### config.mk
export PLATFORM = ihp-sg13g2
export DESIGN_NAME = max_unpooling_2x2
export DESIGN_NICKNAME = d
export VERILOG_FILES = /design/src/rtl/max_unpooling_2x2.sv
export SDC_FILE = /design/constraint.sdc
export NUM_CORES = 1
export LEC_CHECK = 0
export BUFFER_PORTS_ARGS = -buffer_cell sg13g2_buf_2
export CORE_AREA = 22 22 733 736
export DETAILED_ROUTE_END_ITERATION = 8
export DIE_AREA = 0 0 755 758
export SLEW_MARGIN = 20
export SYNTH_ARGS = -nofsm -noshare
export SYNTH_HDL_FRONTEND = slang
export SYNTH_SLANG_ARGS = --single-unit
### constraint.sdc
create_clock -name clk -period 1.5 [get_ports clk]
set_input_delay 0 -clock clk [delete_from_list [all_inputs] [get_ports clk]]
set_output_delay 0 -clock clk [all_outputs]
set_load 0.01 [all_outputs]
### src/rtl/max_unpooling_2x2.sv
// Nearest-neighbour 2x upsampler: each raster input pixel becomes a 2x2 output block via a one-row replay buffer.
// First copy appears 1 cycle after accept. Ready drops for the second copy and the replayed row. No downstream backpressure.
module max_unpooling_2x2 #(
  parameter int DATA_WIDHT = 32,
  parameter int IMG_WIDHT  = 44,
  parameter int IMG_HEIGHT = 44
) (
  input  logic                  clk,
  input  logic                  rst,
  input  logic [DATA_WIDHT-1:0] Data_In,
  input  logic                  Valid_In,
  output logic                  Ready,
  output logic [DATA_WIDHT-1:0] Data_Out,
  output logic                  Valid_Out,
  output logic                  Frame_Done
);
  localparam int CW = (IMG_WIDHT > 1) ? $clog2(IMG_WIDHT) : 1;
  localparam int RW = (IMG_HEIGHT > 1) ? $clog2(IMG_HEIGHT) : 1;
  localparam logic [CW-1:0] COL_LAST = CW'(IMG_WIDHT - 1);
  localparam logic [RW-1:0] ROW_LAST = RW'(IMG_HEIGHT - 1);

  typedef enum logic {WRITE, REPLAY} state_t;

  state_t                state, state_nxt;
  logic                  phase, phase_nxt;
  logic [CW-1:0]         col, col_nxt;
  logic [RW-1:0]         row, row_nxt;
  logic [DATA_WIDHT-1:0] dat_nxt;
  logic                  vld_nxt;
  logic                  done_nxt;
  logic                  buf_we;
  logic [DATA_WIDHT-1:0] row_buf [IMG_WIDHT];

  always_ff @(posedge clk) begin
    if (rst) begin
      state      <= WRITE;
      phase      <= 1'b0;
      col        <= '0;
      row        <= '0;
      Data_Out   <= '0;
      Valid_Out  <= 1'b0;
      Frame_Done <= 1'b0;
    end else begin
      state      <= state_nxt;
      phase      <= phase_nxt;
      col        <= col_nxt;
      row        <= row_nxt;
      Data_Out   <= dat_nxt;
      Valid_Out  <= vld_nxt;
      Frame_Done <= done_nxt;
    end
  end

  // Row buffer is never cleared; a stale row is always overwritten before it is replayed.
  always_ff @(posedge clk) begin
    if (buf_we) begin
      row_buf[col] <= Data_In;
    end
  end

  always_comb begin
    state_nxt = state;
    phase_nxt = phase;
    col_nxt   = col;
    row_nxt   = row;
    dat_nxt   = Data_Out;
    vld_nxt   = 1'b0;
    done_nxt  = 1'b0;
    buf_we    = 1'b0;
    Ready     = 1'b0;
    case (state)
      WRITE: begin
        if (!phase) begin
          Ready = 1'b1;
          if (Valid_In) begin
            dat_nxt   = Data_In;
            vld_nxt   = 1'b1;
            buf_we    = 1'b1;
            phase_nxt = 1'b1;
          end
        end else begin
          // Second copy: Data_Out simply holds the captured pixel.
          vld_nxt   = 1'b1;
          phase_nxt = 1'b0;
          if (col == COL_LAST) begin
            col_nxt   = '0;
            state_nxt = REPLAY;
          end else begin
            col_nxt = col + CW'(1);
          end
        end
      end
      REPLAY: begin
        vld_nxt   = 1'b1;
        dat_nxt   = row_buf[col];
        phase_nxt = ~phase;
        if (phase) begin
          if (col == COL_LAST) begin
            col_nxt   = '0;
            state_nxt = WRITE;
            if (row == ROW_LAST) begin
              row_nxt  = '0;
              done_nxt = 1'b1;
            end else begin
              row_nxt = row + RW'(1);
            end
          end else begin
            col_nxt = col + CW'(1);
          end
        end
      end
      default: state_nxt = WRITE;
    endcase
  end
endmodule

=== After elaboration in Yosys (flattened, before gate mapping) ===
Memories as Yosys holds them, arrays and structs flattened. A register that Yosys moved wholly into a read port is not among the register bits.
Cells that the tools add are included.

* Bits in writable memories: 1408
* Output and inout port bits: 35
* Memories: 1
* Input port bits: 35
* Register bits after elaboration: 48

{| class="wikitable"
|+ Memories
! memory !! depth !! width !! rd ports !! clocked after Yosys merged registers in !! wr ports !! RTL line !! text
|-
| row_buf || 44 || 32 || 1 || 1 || 1 || 32 || <nowiki>logic [DATA_WIDHT-1:0] row_buf [IMG_WIDHT];</nowiki>
|}

* Reductions and logical operators: 3
* Equality and inequality tests: 4
* Mux-type cells: 24
* Bitwise gates (word level): 3
* $add $sub $neg: 2

{| class="wikitable"
|+ Operators by type and width
! kind !! count
|-
| two-way mux 32 bit || 2
|-
| case mux 32 bit (2 select lines) || 1
|-
| two-way mux 6 bit || 5
|-
| two-way mux 1 bit || 13
|-
| adder 6 x 1 -> 6 bit, second input constant || 2
|-
| equality test 6 bit, second input constant || 2
|-
| case mux 1 bit (2 select lines) || 3
|-
| != test 2 bit, second input constant || 2
|-
| OR reduction 4 bit || 1
|-
| inverter 1 bit || 3
|-
| AND reduction 3 bit || 1
|-
| AND reduction 2 bit || 1
|}

=== Logic depth before layout (Yosys ltp) ===
Gate-level depths: netlist of the first run.

* Depth in word-level cells: 5
* Gate-level depth with buffers: 11
* Depth with buffers taken out: 5

=== Least setup slack after synthesis of the first run ===
No wires, ideal clock.

* Path kind: reg-to-reg
* Start point: register phase
* End point: memory row_buf[30][10]
* Required time: 1.378 ns
* Arrival time: 1.255 ns
* Setup slack: 0.123 ns
* Cell stages (with the launch flop): 12
* Path through: dfrbpq_1 -> buf_16 -> nand2b_1 -> buf_4 -> nor2_1 -> buf_4 -> and3_1 -> buf_8 -> and3_1 -> buf_8 -> buf_16 -> mux2_1

* Longest elaborated chain between the ends: 4

{| class="wikitable"
|+ Ends and longest elaborated chain
! what !! RTL line !! text
|-
| start: declaration || 25 || <nowiki>logic phase, phase_nxt;</nowiki>
|-
| start signal: assignment || 45 || <nowiki>phase <= phase_nxt;</nowiki>
|-
| two-way mux 1 bit || 73 || <nowiki>if (!phase) begin</nowiki>
|-
| two-way mux 1 bit || 71 || <nowiki>case (state)</nowiki>
|-
| two-way mux 1 bit || 56 || <nowiki>if (buf_we) begin</nowiki>
|-
| two-way mux 1 bit (implied by the code) || 57 || <nowiki>row_buf[col] <= Data_In;</nowiki>
|-
| end: declaration || 32 ||
|}

No other way between the ends.

==> results of run 1 <==
==> kinds of logic after synthesis <==
family	Yosys count	share of synthesized area (%)
AND/OR/NAND/NOR	454	3.17
flip-flops	1462	56.9
other	1	0.00576
XOR/XNOR	6	0.0691
multiplexers	1864	31.7
AO/OA/AOI/OAI	286	2.28
buffers and inverters	563	5.91
==> stage by stage <==
stage / util [%] / instance area [um2] / TNS [ps] / power, mW / hold slack, ps
global route: 30.6 / 155000 / -1130 / 97.1 / 90.8
global placement: 28.0 / 141000 / -4760 / 59.6 / 250
finish: 30.6 / 155000 / -5.11 / 95.1 / 205
floorplan: - / 137000 / 0 / 58.2 / 137
CTS: 30.3 / 153000 / -57.9 / 95.1 / 98.2
detailed placement: 28.0 / 141000 / -5680 / 59.7 / 259
==> cells in the final DEF, fill, tap and decap left out, types with 19 or more instances in the layout <==
cell type      Yosys  layout
and2_1            28      26
a21oi_1          102      94
buf_2             79     222
o21ai_1           95      95
buf_8             97     236
dlygate4sd3_1      0      34
a221oi_1          29      29
nor2b_1           27      19
buf_4            145     110
nand2b_1          78      76
nand4_1           19      19
mux4_1           307     307
nor2_2             0      26
nand2_1           48      38
mux2_1          1557    1554
buf_1            209     422
nand3_1           74      74
buf_16            16     267
dfrbpq_1        1462    1455
tiehi              1    1462
a22oi_1           51      51
nor3_1            27      25
nor2_1           102      76
==> worst reg2reg max path, delay by kind of cell (launching register included) <==
family	cells	stage delay [ps]
compound gates	3	340
buf+inv	1	370
flops	1	230
mux	2	450
==> area by class of cell <==
cell class,instances,area (um2)
clock buffers,241,10900
inverters,17,109
tie cells,1462,10600
repair buffers,1050,14000
fillers,31500,351000
diodes,2,10.9
clock inverters,1,7.26
multi-input cells,2610,47300
flip-flops and latches,1462,71600
==> sequential cells by signal (all words and copies together), names as in the netlist, named ones only <==
signal and count:
Data_Out 32, Valid_Out 1, Frame_Done 1, state 1, phase 1, col 6
row_buf 1408, row 6
==> path summary, 6_finish.rpt <==
check / from / to / slack [ps] / depth (start not counted)
worst max-delay path: flip-flop / Data_Out[0]$_SDFFE_PP0P_ / -5 / 6
worst min-delay path: Data_In[23] / row_buf[40][23]$_DFFE_PP_ / 210 / 3
worst max register to register: flip-flop / Data_Out[0]$_SDFFE_PP0P_ / -5 / 6
worst min register to register: row_buf[37][24]$_DFFE_PP_ / row_buf[37][24]$_DFFE_PP_ / 290 / 2
==> where the power goes <==
group          internal, mW  switching (mW)
combinational          2.33            2.26
sequential             54.4           0.477
clock                  23.4            12.2
==> what timing repair did <==
action,in CTS,in global routing
pin swaps,13,53
setup buffers,6,40
setup endpoints to repair,262,645
resized for setup,56,157
hold buffers,34,0
hold endpoints to repair,658,0
==> routing by layer <==
| layer | vias up | share of wire (%) |
|---|---|---|
| Metal1 | 21400 | - |
| Metal2 | 20700 | 51 |
| Metal3 | 825 | 47 |
| Metal4 | 39 | 2.2 |
| Metal5 | - | 0.14 |
==> results.md, run 1 <==
- Status: finished, violations left
- Failing checks: max-fanout violations, negative setup slack
- Sequential-to-total area share from yosys stat: between 50% and 60%
- Mapped Cells: between 4k and 5k
- Fin nets: about 6.9k
- Share of cells above drive strength 1: 13.6%
- Pwr Density: about 600 nW/um2
- Max-slew violations: 0
- Synth Cell Area: between 100,000 and 150,000 um2
- Final hold viol count: 0
- Commonest cells in the netlist: mux2_1 (1,557), dfrbpq_1 (1,462), mux4_1 (307), buf_1 (209), buf_4 (145)
- Clock skew: around 15 ps
- Family with the most delay on the worst path: multiplexers
- CTS tree: built
- Cell count after placement: 6,522
- Peak Freq: 664 MHz
- CTS sink count: between 1k and 1.5k
- Wire length per cell: 44.4 um
- Final Wtd Congestion: approximately 0.47
- Top cell type by total area after synthesis: dfrbpq_1
- Worst path max stage delay: between 300 and 400 ps
- Die width: ~760 um
- Area share of the largest cell type after synthesis: between 50% and 60%
- Die area: roughly 570,000 um2
- Rel. slew slack: roughly 83%
- Setup Viol. Count Final: 1
- WP buf/inv: 1
- First-pass GRT wire length: around 420 mm
- WS Path Type: reg -> reg
- Num CTS Buffers: 232
- Top post-synthesis cells by area: dfrbpq_1 (57%), mux2_1 (22%), mux4_1 (9.3%)
- Rows: 188
- Worst path cell trace: buf_1, mux4_1, mux2_1, a22oi_1, a21o_1, a21oi_1
- Initial Util: between 20% and 30%
- Place WS: -201 ps
- Cell with the most instances after synthesis: mux2_1
- Ports: 70
- GRT Resource Usage Total: ~6.6%
- RSZ-0062 raised after global routing: yes
- Worst-Skew Late Latency: 450 ps
- Core region area: around 510,000 um2
- Ys flop type: dfrbpq_1
- Pleak: between 20,000 and 25,000 nW
- Period utilization: 100%
- Area Growth Syn to Fin: 22.7%
- Vias in the first global route: roughly 46k
- Worst-Margin Slew: between 400 and 500 ps
- Final WL: roughly 300 mm
- Max-fanout violation count: 1
- PortBufs: between 60 and 70
- DRC viols: 0
- Element type at the critical path end: flip-flop
- Critical path launch point type: flip-flop
- Busiest layer in global routing: Metal2
- PnR worst setup slack: -5.11 ps
- Vias: roughly 43k
- Metal2 Track Usage GR: ~15%
- Slowest cell on the critical path: buf_1
- CTS Buffer Depth: 4
- Drt pass-1 iters: 5
- GRT overflow: 0
- Yosys warnings: 1
- Post-DR vias/cell: between 6 and 7
- Initial antenna violation count: 7
- Critical path required time: approximately 1800 ps
- Largest net degree at the start of global routing: 17
- Initial DRC Count: 2,237
- Max-cap viol count: 0
- Yosys reg bits: around 1.5k
- Hold/Removal Path Class: in -> reg
- Clock transition at path regs: 30 ps
- Metal3 Use GR: between 10 and 15%
- Maximum fanout along the worst path: 8
- Mean Syn Cell Area: around 27 um2
- WP data arrival: ~1800 ps
- Metal2 WL: between 150 and 200 mm
- Min Tclk post-route: between 1500 and 2000 ps
- Routed Metal3 length: ~140 mm
- GR Util Metal4: less than 1%
- DR WL Metal4: 6.63 mm
- Number of library cell types mapped by synthesis: 35
- HPWL after DPL: roughly 230 mm
- Routed Antenna Nets: 0
- Well Taps: 0
- H-tree depth: 5
- Non-Filler Instances: a little under 7k
- Peak supply drop: 34.7 mV
- CTS root buf: buf_16
- Die Y-Extent: 758 um
No activity file was read; power rests on OpenSTA's default activity.
==> run 2: changes to the inputs <==
--- a/config.mk
+++ b/config.mk
@@ -9,6 +9,7 @@
 export CORE_AREA = 22 22 733 736
 export DETAILED_ROUTE_END_ITERATION = 8
 export DIE_AREA = 0 0 755 758
+export RECOVER_POWER = 50
 export SLEW_MARGIN = 20
 export SYNTH_ARGS = -nofsm -noshare
 export SYNTH_HDL_FRONTEND = slang
==> results.md, run 2 (synthesis results as in run 1) <==
- PnR worst setup slack: -18.6 ps (-13.5 ps)
- Drt pass-1 iters: 5 (unchanged)
- Initial antenna violation count: 8 (+1)
- Die Y-Extent: 758 um (unchanged)
- Period utilization: 101% (+0.90 points)
- Max reg flops: 1,408 (unchanged)
- CTS root buf: buf_16
- # diodes: 0 (-2)
- Setup Viol. Count Final: 8 (+7)
- Area Growth Syn to Fin: 22.5%
- Die width: 755 um (unchanged)
- HPWL after DPL: 231 mm (unchanged)
- Hold/Removal Path Class: in -> reg
- CTS Buffer Depth: 4 (unchanged)
- Pwr Density: 616 nW/um2 (+0.12%)
- Total power draw: 95.1 mW (about the same)
- Max-fanout violation count: 1 (unchanged)
- Share of cells above drive strength 1: 12.9% (-0.69 points)
- Worst path max stage delay: 260 ps (-110 ps)
- PortBufs: 69 (unchanged)
- Initial DRC Count: 2,280 (+1.9%)
- Worst path cell trace: inv_2, nand2_2, buf_1, nor3_2, nand2_2, buf_1, buf_8, mux2_1
- Rel. slew slack: 83.0% (about the same)
- Worst-Skew Late Latency: 450 ps (about the same)
- Min Tclk post-route: 1520 ps (+13.5 ps)
- Critical path required time: 1820 ps (about the same)
- GRT overflow: 0 (unchanged)
- Final Wtd Congestion: 0.466 (unchanged)
- Final hold viol count: 0 (unchanged)
- Metal2 WL: 154 mm (-0.50%)
- GRT Resource Usage Total: 6.64% (unchanged)
- WP data arrival: 1830 ps (about the same)
- Initial Util: 24.9% (unchanged)
- Clock skew: 14.4 ps (-0.578 ps)
- Final Hold Slack: 201 ps (-3.95 ps)
- Vias in the first global route: 46.2k (unchanged)
- Clock transition at path regs: 30 ps (about the same)
- Top flop regs: row_buf x1408, Data_Out x32
- Status: finished, violations left
- Final WL: 304 mm (about the same)
- Post-DR vias/cell: 6.29 (+0.20%)
- CTS tree: built
- WS Path Type: reg -> reg
- Max-cap viol count: 0 (unchanged)
- H-tree depth: 5 (unchanged)
- RSZ-0062 raised after global routing: yes
- Routed Antenna Nets: 0 (unchanged)
- Slowest cell on the critical path: dfrbpq_1
- Family with the most delay on the worst path: buffers and inverters
- Wire length per cell: 44.4 um (about the same)
- Max-slew violations: 0 (unchanged)
- Largest net degree at the start of global routing: 17 (unchanged)
- Num CTS Buffers: 232 (unchanged)
- Peak supply drop: 34.5 mV (-0.53%)
- Pleak: 23,100 nW (about the same)
- Most frequent cells in the layout: mux2_1 (1,554), tiehi (1,462), dfrbpq_1 (1,456)
- Vias: 43.1k (+0.17%)
- Most common cell after layout, fill and taps aside: mux2_1
- CTS sink count: 1,462 (unchanged)
- Failing checks: max-fanout violations, negative setup slack
- First-pass GRT wire length: 422 mm (unchanged)
- DRC viols: 0 (unchanged)
- Peak Freq: 658 MHz (-0.89%)
- Well Taps: 0 (unchanged)
- Routed Metal3 length: 142 mm (about the same)
- Ports: 70 (unchanged)
- Element type at the critical path end: flip-flop
- Worst-Margin Slew: 427 ps (-0.588 ps)
- DR WL Metal4: 7.46 mm (+13%)
- Core region area: 505,000 um2 (unchanged)
- WP buf/inv: 4 (+3)
- Maximum fanout along the worst path: 8 (unchanged)
- Rows: 188 (unchanged)
- Die area: 572,000 um2 (unchanged)
- Critical path launch point type: flip-flop
- Most flops, register: row_buf
- Fin nets: 6,870 (unchanged)
## run 2: cell type report
cell class / instances / area, um2
fillers: 31600 / 351000
inverters: 17 / 109
clock inverters: 1 / 7.26
multi-input cells: 2610 / 47300
flip-flops and latches: 1462 / 71600
repair buffers: 1050 / 13800
clock buffers: 241 / 10900
tie cells: 1462 / 10600
## run 2: path summary, 6_finish.rpt
path                                                start                        end  slack [ps]  cells after the start
worst max-delay path                  col[2]$_SDFFE_PP0P_   row_buf[11][4]$_DFFE_PP_         -20                      8
worst min-delay path                          Data_In[23]  row_buf[40][23]$_DFFE_PP_         200                      3
worst max register to register        col[2]$_SDFFE_PP0P_   row_buf[11][4]$_DFFE_PP_         -20                      8
worst min register to register  row_buf[37][24]$_DFFE_PP_  row_buf[37][24]$_DFFE_PP_         290                      2
## run 2: layer usage
metal	global-route usage (%)	vias to the layer above	part of all wire [%]
Metal4	0.0844	37	2.5
Metal5	0	-	0.14
Metal3	11.5	898	47
Metal1	-	21400	-
Metal2	15.3	20800	51
## run 2: power breakdown
part | switching [mW] | internal, mW
clock | 12.2 | 23.4
combinational | 2.26 | 2.31
sequential | 0.475 | 54.4
## run 2: per-stage QoR
step	setup slack, ps	setup TNS (ps)	instance area, um2	std cells	util [%]
final	-18.6	-120	154000	6843	30.6
after global routing	-79.9	-12580	154000	6843	30.6
after CTS	-15.8	-57.9	153000	6804	30.3
after detailed placement	-201	-5680	141000	6522	28.0
after global placement	-216	-4760	141000	6522	28.0
after floorplan	123	0	137000	6097	-
## run 2: worst min-delay path, cell delays in order
cell and delay [ps]:
dlygate4sd3_1 350, buf_2 110, mux2_1 110
## run 2: timing repair
item | CTS | global route
setup endpoints to repair | 262 | 645
pin swaps | 13 | 53
hold buffers | 34 | 0
gates resized for setup | 56 | 157
gates cloned | 0 | 0
endpoints found under the hold margin | 658 | 0
setup buffers | 6 | 40
==> run 3: changes to the inputs <==
==> constraint.sdc (replaced) <==
create_clock -name clk -period 1.5 [get_ports clk]
set_input_delay 0.375 -clock clk [delete_from_list [all_inputs] [get_ports clk]]
set_output_delay 0.375 -clock clk [all_outputs]
set_load 0.01 [all_outputs]
==> results.md, run 3 (synthesis results as in run 1) <==
- Num CTS Buffers: 232 (unchanged)
- Share of cells above drive strength 1: 14.5% (+1.6 points)
- Metal2 Track Usage GR: 15.2% (-0.060 points)
- Most common cell after layout, fill and taps aside: mux2_1
- Max-slew violations: 0 (unchanged)
- Ports: 70 (unchanged)
- Die area: 572,000 um2 (unchanged)
- Critical path launch point type: flip-flop
- Max reg flops: 1,408 (unchanged)
- Routed Antenna Nets: 0 (unchanged)
- Final WL: 299 mm (-1.5%)
- CTS tree: built
- Place WS: -458 ps (-257 ps)
- Pleak: 23,000 nW (-0.36%)
- Peak Freq: 646 MHz (-1.9%)
- Largest net degree at the start of global routing: 17 (unchanged)
- Area Growth Syn to Fin: 24.1%
- Initial antenna violation count: 1 (-7)
- CTS sink count: 1,462 (unchanged)
- Min Tclk post-route: 1550 ps (+29.6 ps)
- Well Taps: 0 (unchanged)
- # diodes: 0 (unchanged)
- Vias: 42.9k (-0.35%)
- Die Y-Extent: 758 um (unchanged)
- CTS root buf: buf_16
- Pwr Density: 609 nW/um2 (-1.2%)
- Die width: 755 um (unchanged)
- Clock skew: 22.7 ps (+8.24 ps)
- WS Path Type: reg -> reg
- CTS hold repair buffers: 0 (-100%)
- Top flop regs: row_buf x1408, Data_Out x32
- Peak supply drop: 22.3 mV (-35%)
- Vias in the first global route: 46.1k (-0.21%)
- Rows: 188 (unchanged)
- Max-cap viol count: 0 (unchanged)
- DRC viols: 0 (unchanged)
- WP data arrival: 1860 ps (+30 ps)
- GRT overflow: 0 (unchanged)
- H-tree depth: 5 (unchanged)
- Critical path required time: 1810 ps (about the same)
- Initial DRC Count: 2,139 (-6.2%)
- Status: finished, violations left
- Rel. slew slack: 85.7% (+2.8 points)
- Final hold viol count: 0 (unchanged)
- Initial Util: 24.9% (unchanged)
- PnR worst setup slack: -48.3 ps (-29.6 ps)
- Post-DR vias/cell: 6.19 (-1.7%)
- Wire length per cell: 43.1 um (-2.8%)
- Setup Viol. Count Final: 92 (+84)
- Worst-Margin Slew: 358 ps (-69.0 ps)
- Clock transition at path regs: 30 ps (about the same)
- HPWL after DPL: 231 mm (-0.11%)
- GR Util Metal4: 0.0539% (-0.030 points)
- RSZ-0062 raised after global routing: yes
- Element type at the critical path end: flip-flop
- Final Hold Slack: 203 ps (+1.45 ps)
- Total power draw: 95.1 mW (about the same)
- Core region area: 505,000 um2 (unchanged)
- Max-fanout violation count: 1 (unchanged)
- Hold/Removal Path Class: in -> reg
- Fin nets: 6,962 (+1.3%)
- First-pass GRT wire length: 419 mm (-0.73%)
- Worst-Skew Late Latency: 450 ps (about the same)
- Metal3 Use GR: 11.2% (-0.27 points)
- Most flops, register: row_buf
- Period utilization: 103% (+2.0 points)
- Final Wtd Congestion: 0.469 (+0.73%)
- GRT Resource Usage Total: 6.56% (-0.080 points)
- PortBufs: 69 (unchanged)
- Failing checks: max-fanout violations, negative setup slack
- Most frequent cells in the layout: mux2_1 (1,550), tiehi (1,462), dfrbpq_1 (1,454)
- Maximum fanout along the worst path: 8 (unchanged)
- CTS Buffer Depth: 4 (unchanged)
- Drt pass-1 iters: 4 (-1)
- Busiest layer in global routing: Metal2
-- run 3: stage by stage --
stage	TNS (ps)	utilization, %	instance area [um2]	std cells
floorplan	0	-	137000	6097
global placement	-418530	28.6	145000	6643
detailed placement	-388550	28.6	145000	6646
CTS	0	30.9	156000	6891
global route	-6270	30.9	156000	6936
finish	-1370	30.9	156000	6936
-- run 3: critical path, stage by stage, from the launching register on --
cell      delay [ps]
dfrbpq_1         260
nor2b_2          180
and2_2           190
inv_1             70
nor2_1           240
buf_1            170
buf_2            140
mux2_1           180
-- run 3: path summary, 6_finish.rpt --
kind	start	to	slack, ps	cells after the start
setup reg to reg	col[3]$_SDFFE_PP0P_	row_buf[15][28]$_DFFE_PP_	-50	7
hold / removal	Data_In[5]	row_buf[7][5]$_DFFE_PP_	200	2
setup / recovery	col[3]$_SDFFE_PP0P_	row_buf[15][28]$_DFFE_PP_	-50	7
hold reg to reg	row_buf[32][24]$_DFFE_PP_	row_buf[32][24]$_DFFE_PP_	290	2
-- run 3: layout make-up --
type	count	area (um2)
Clock buffer	241	10900
Clock inverter	2	10.9
Fill cell	31500	349000
Inverter	17	107
Multi-Input combinational cell	2610	47200
Sequential cell	1462	71600
Tie cell	1462	10600
Timing Repair Buffer	1142	15800
-- run 3: where the power goes --
group	total (mW)	internal, mW	switching [mW]
Sequential	54.9	54.4	0.478
Combinational	4.69	2.36	2.32
Clock	35.5	23.4	12.1
-- run 3: layer usage --
metal	part of all wire, %	vias to the layer above	wire [um]
Metal5	0.24	-	732
Metal1	-	21600	-
Metal4	1.8	18	5260
Metal3	46	693	138000
Metal2	52	20600	155000
-- run 3: timing repair --
action | CTS | global route
setup endpoints to repair | 88 | 606
gates resized for setup | 57 | 146
setup buffers | 3 | 47
pin swaps | 13 | 36
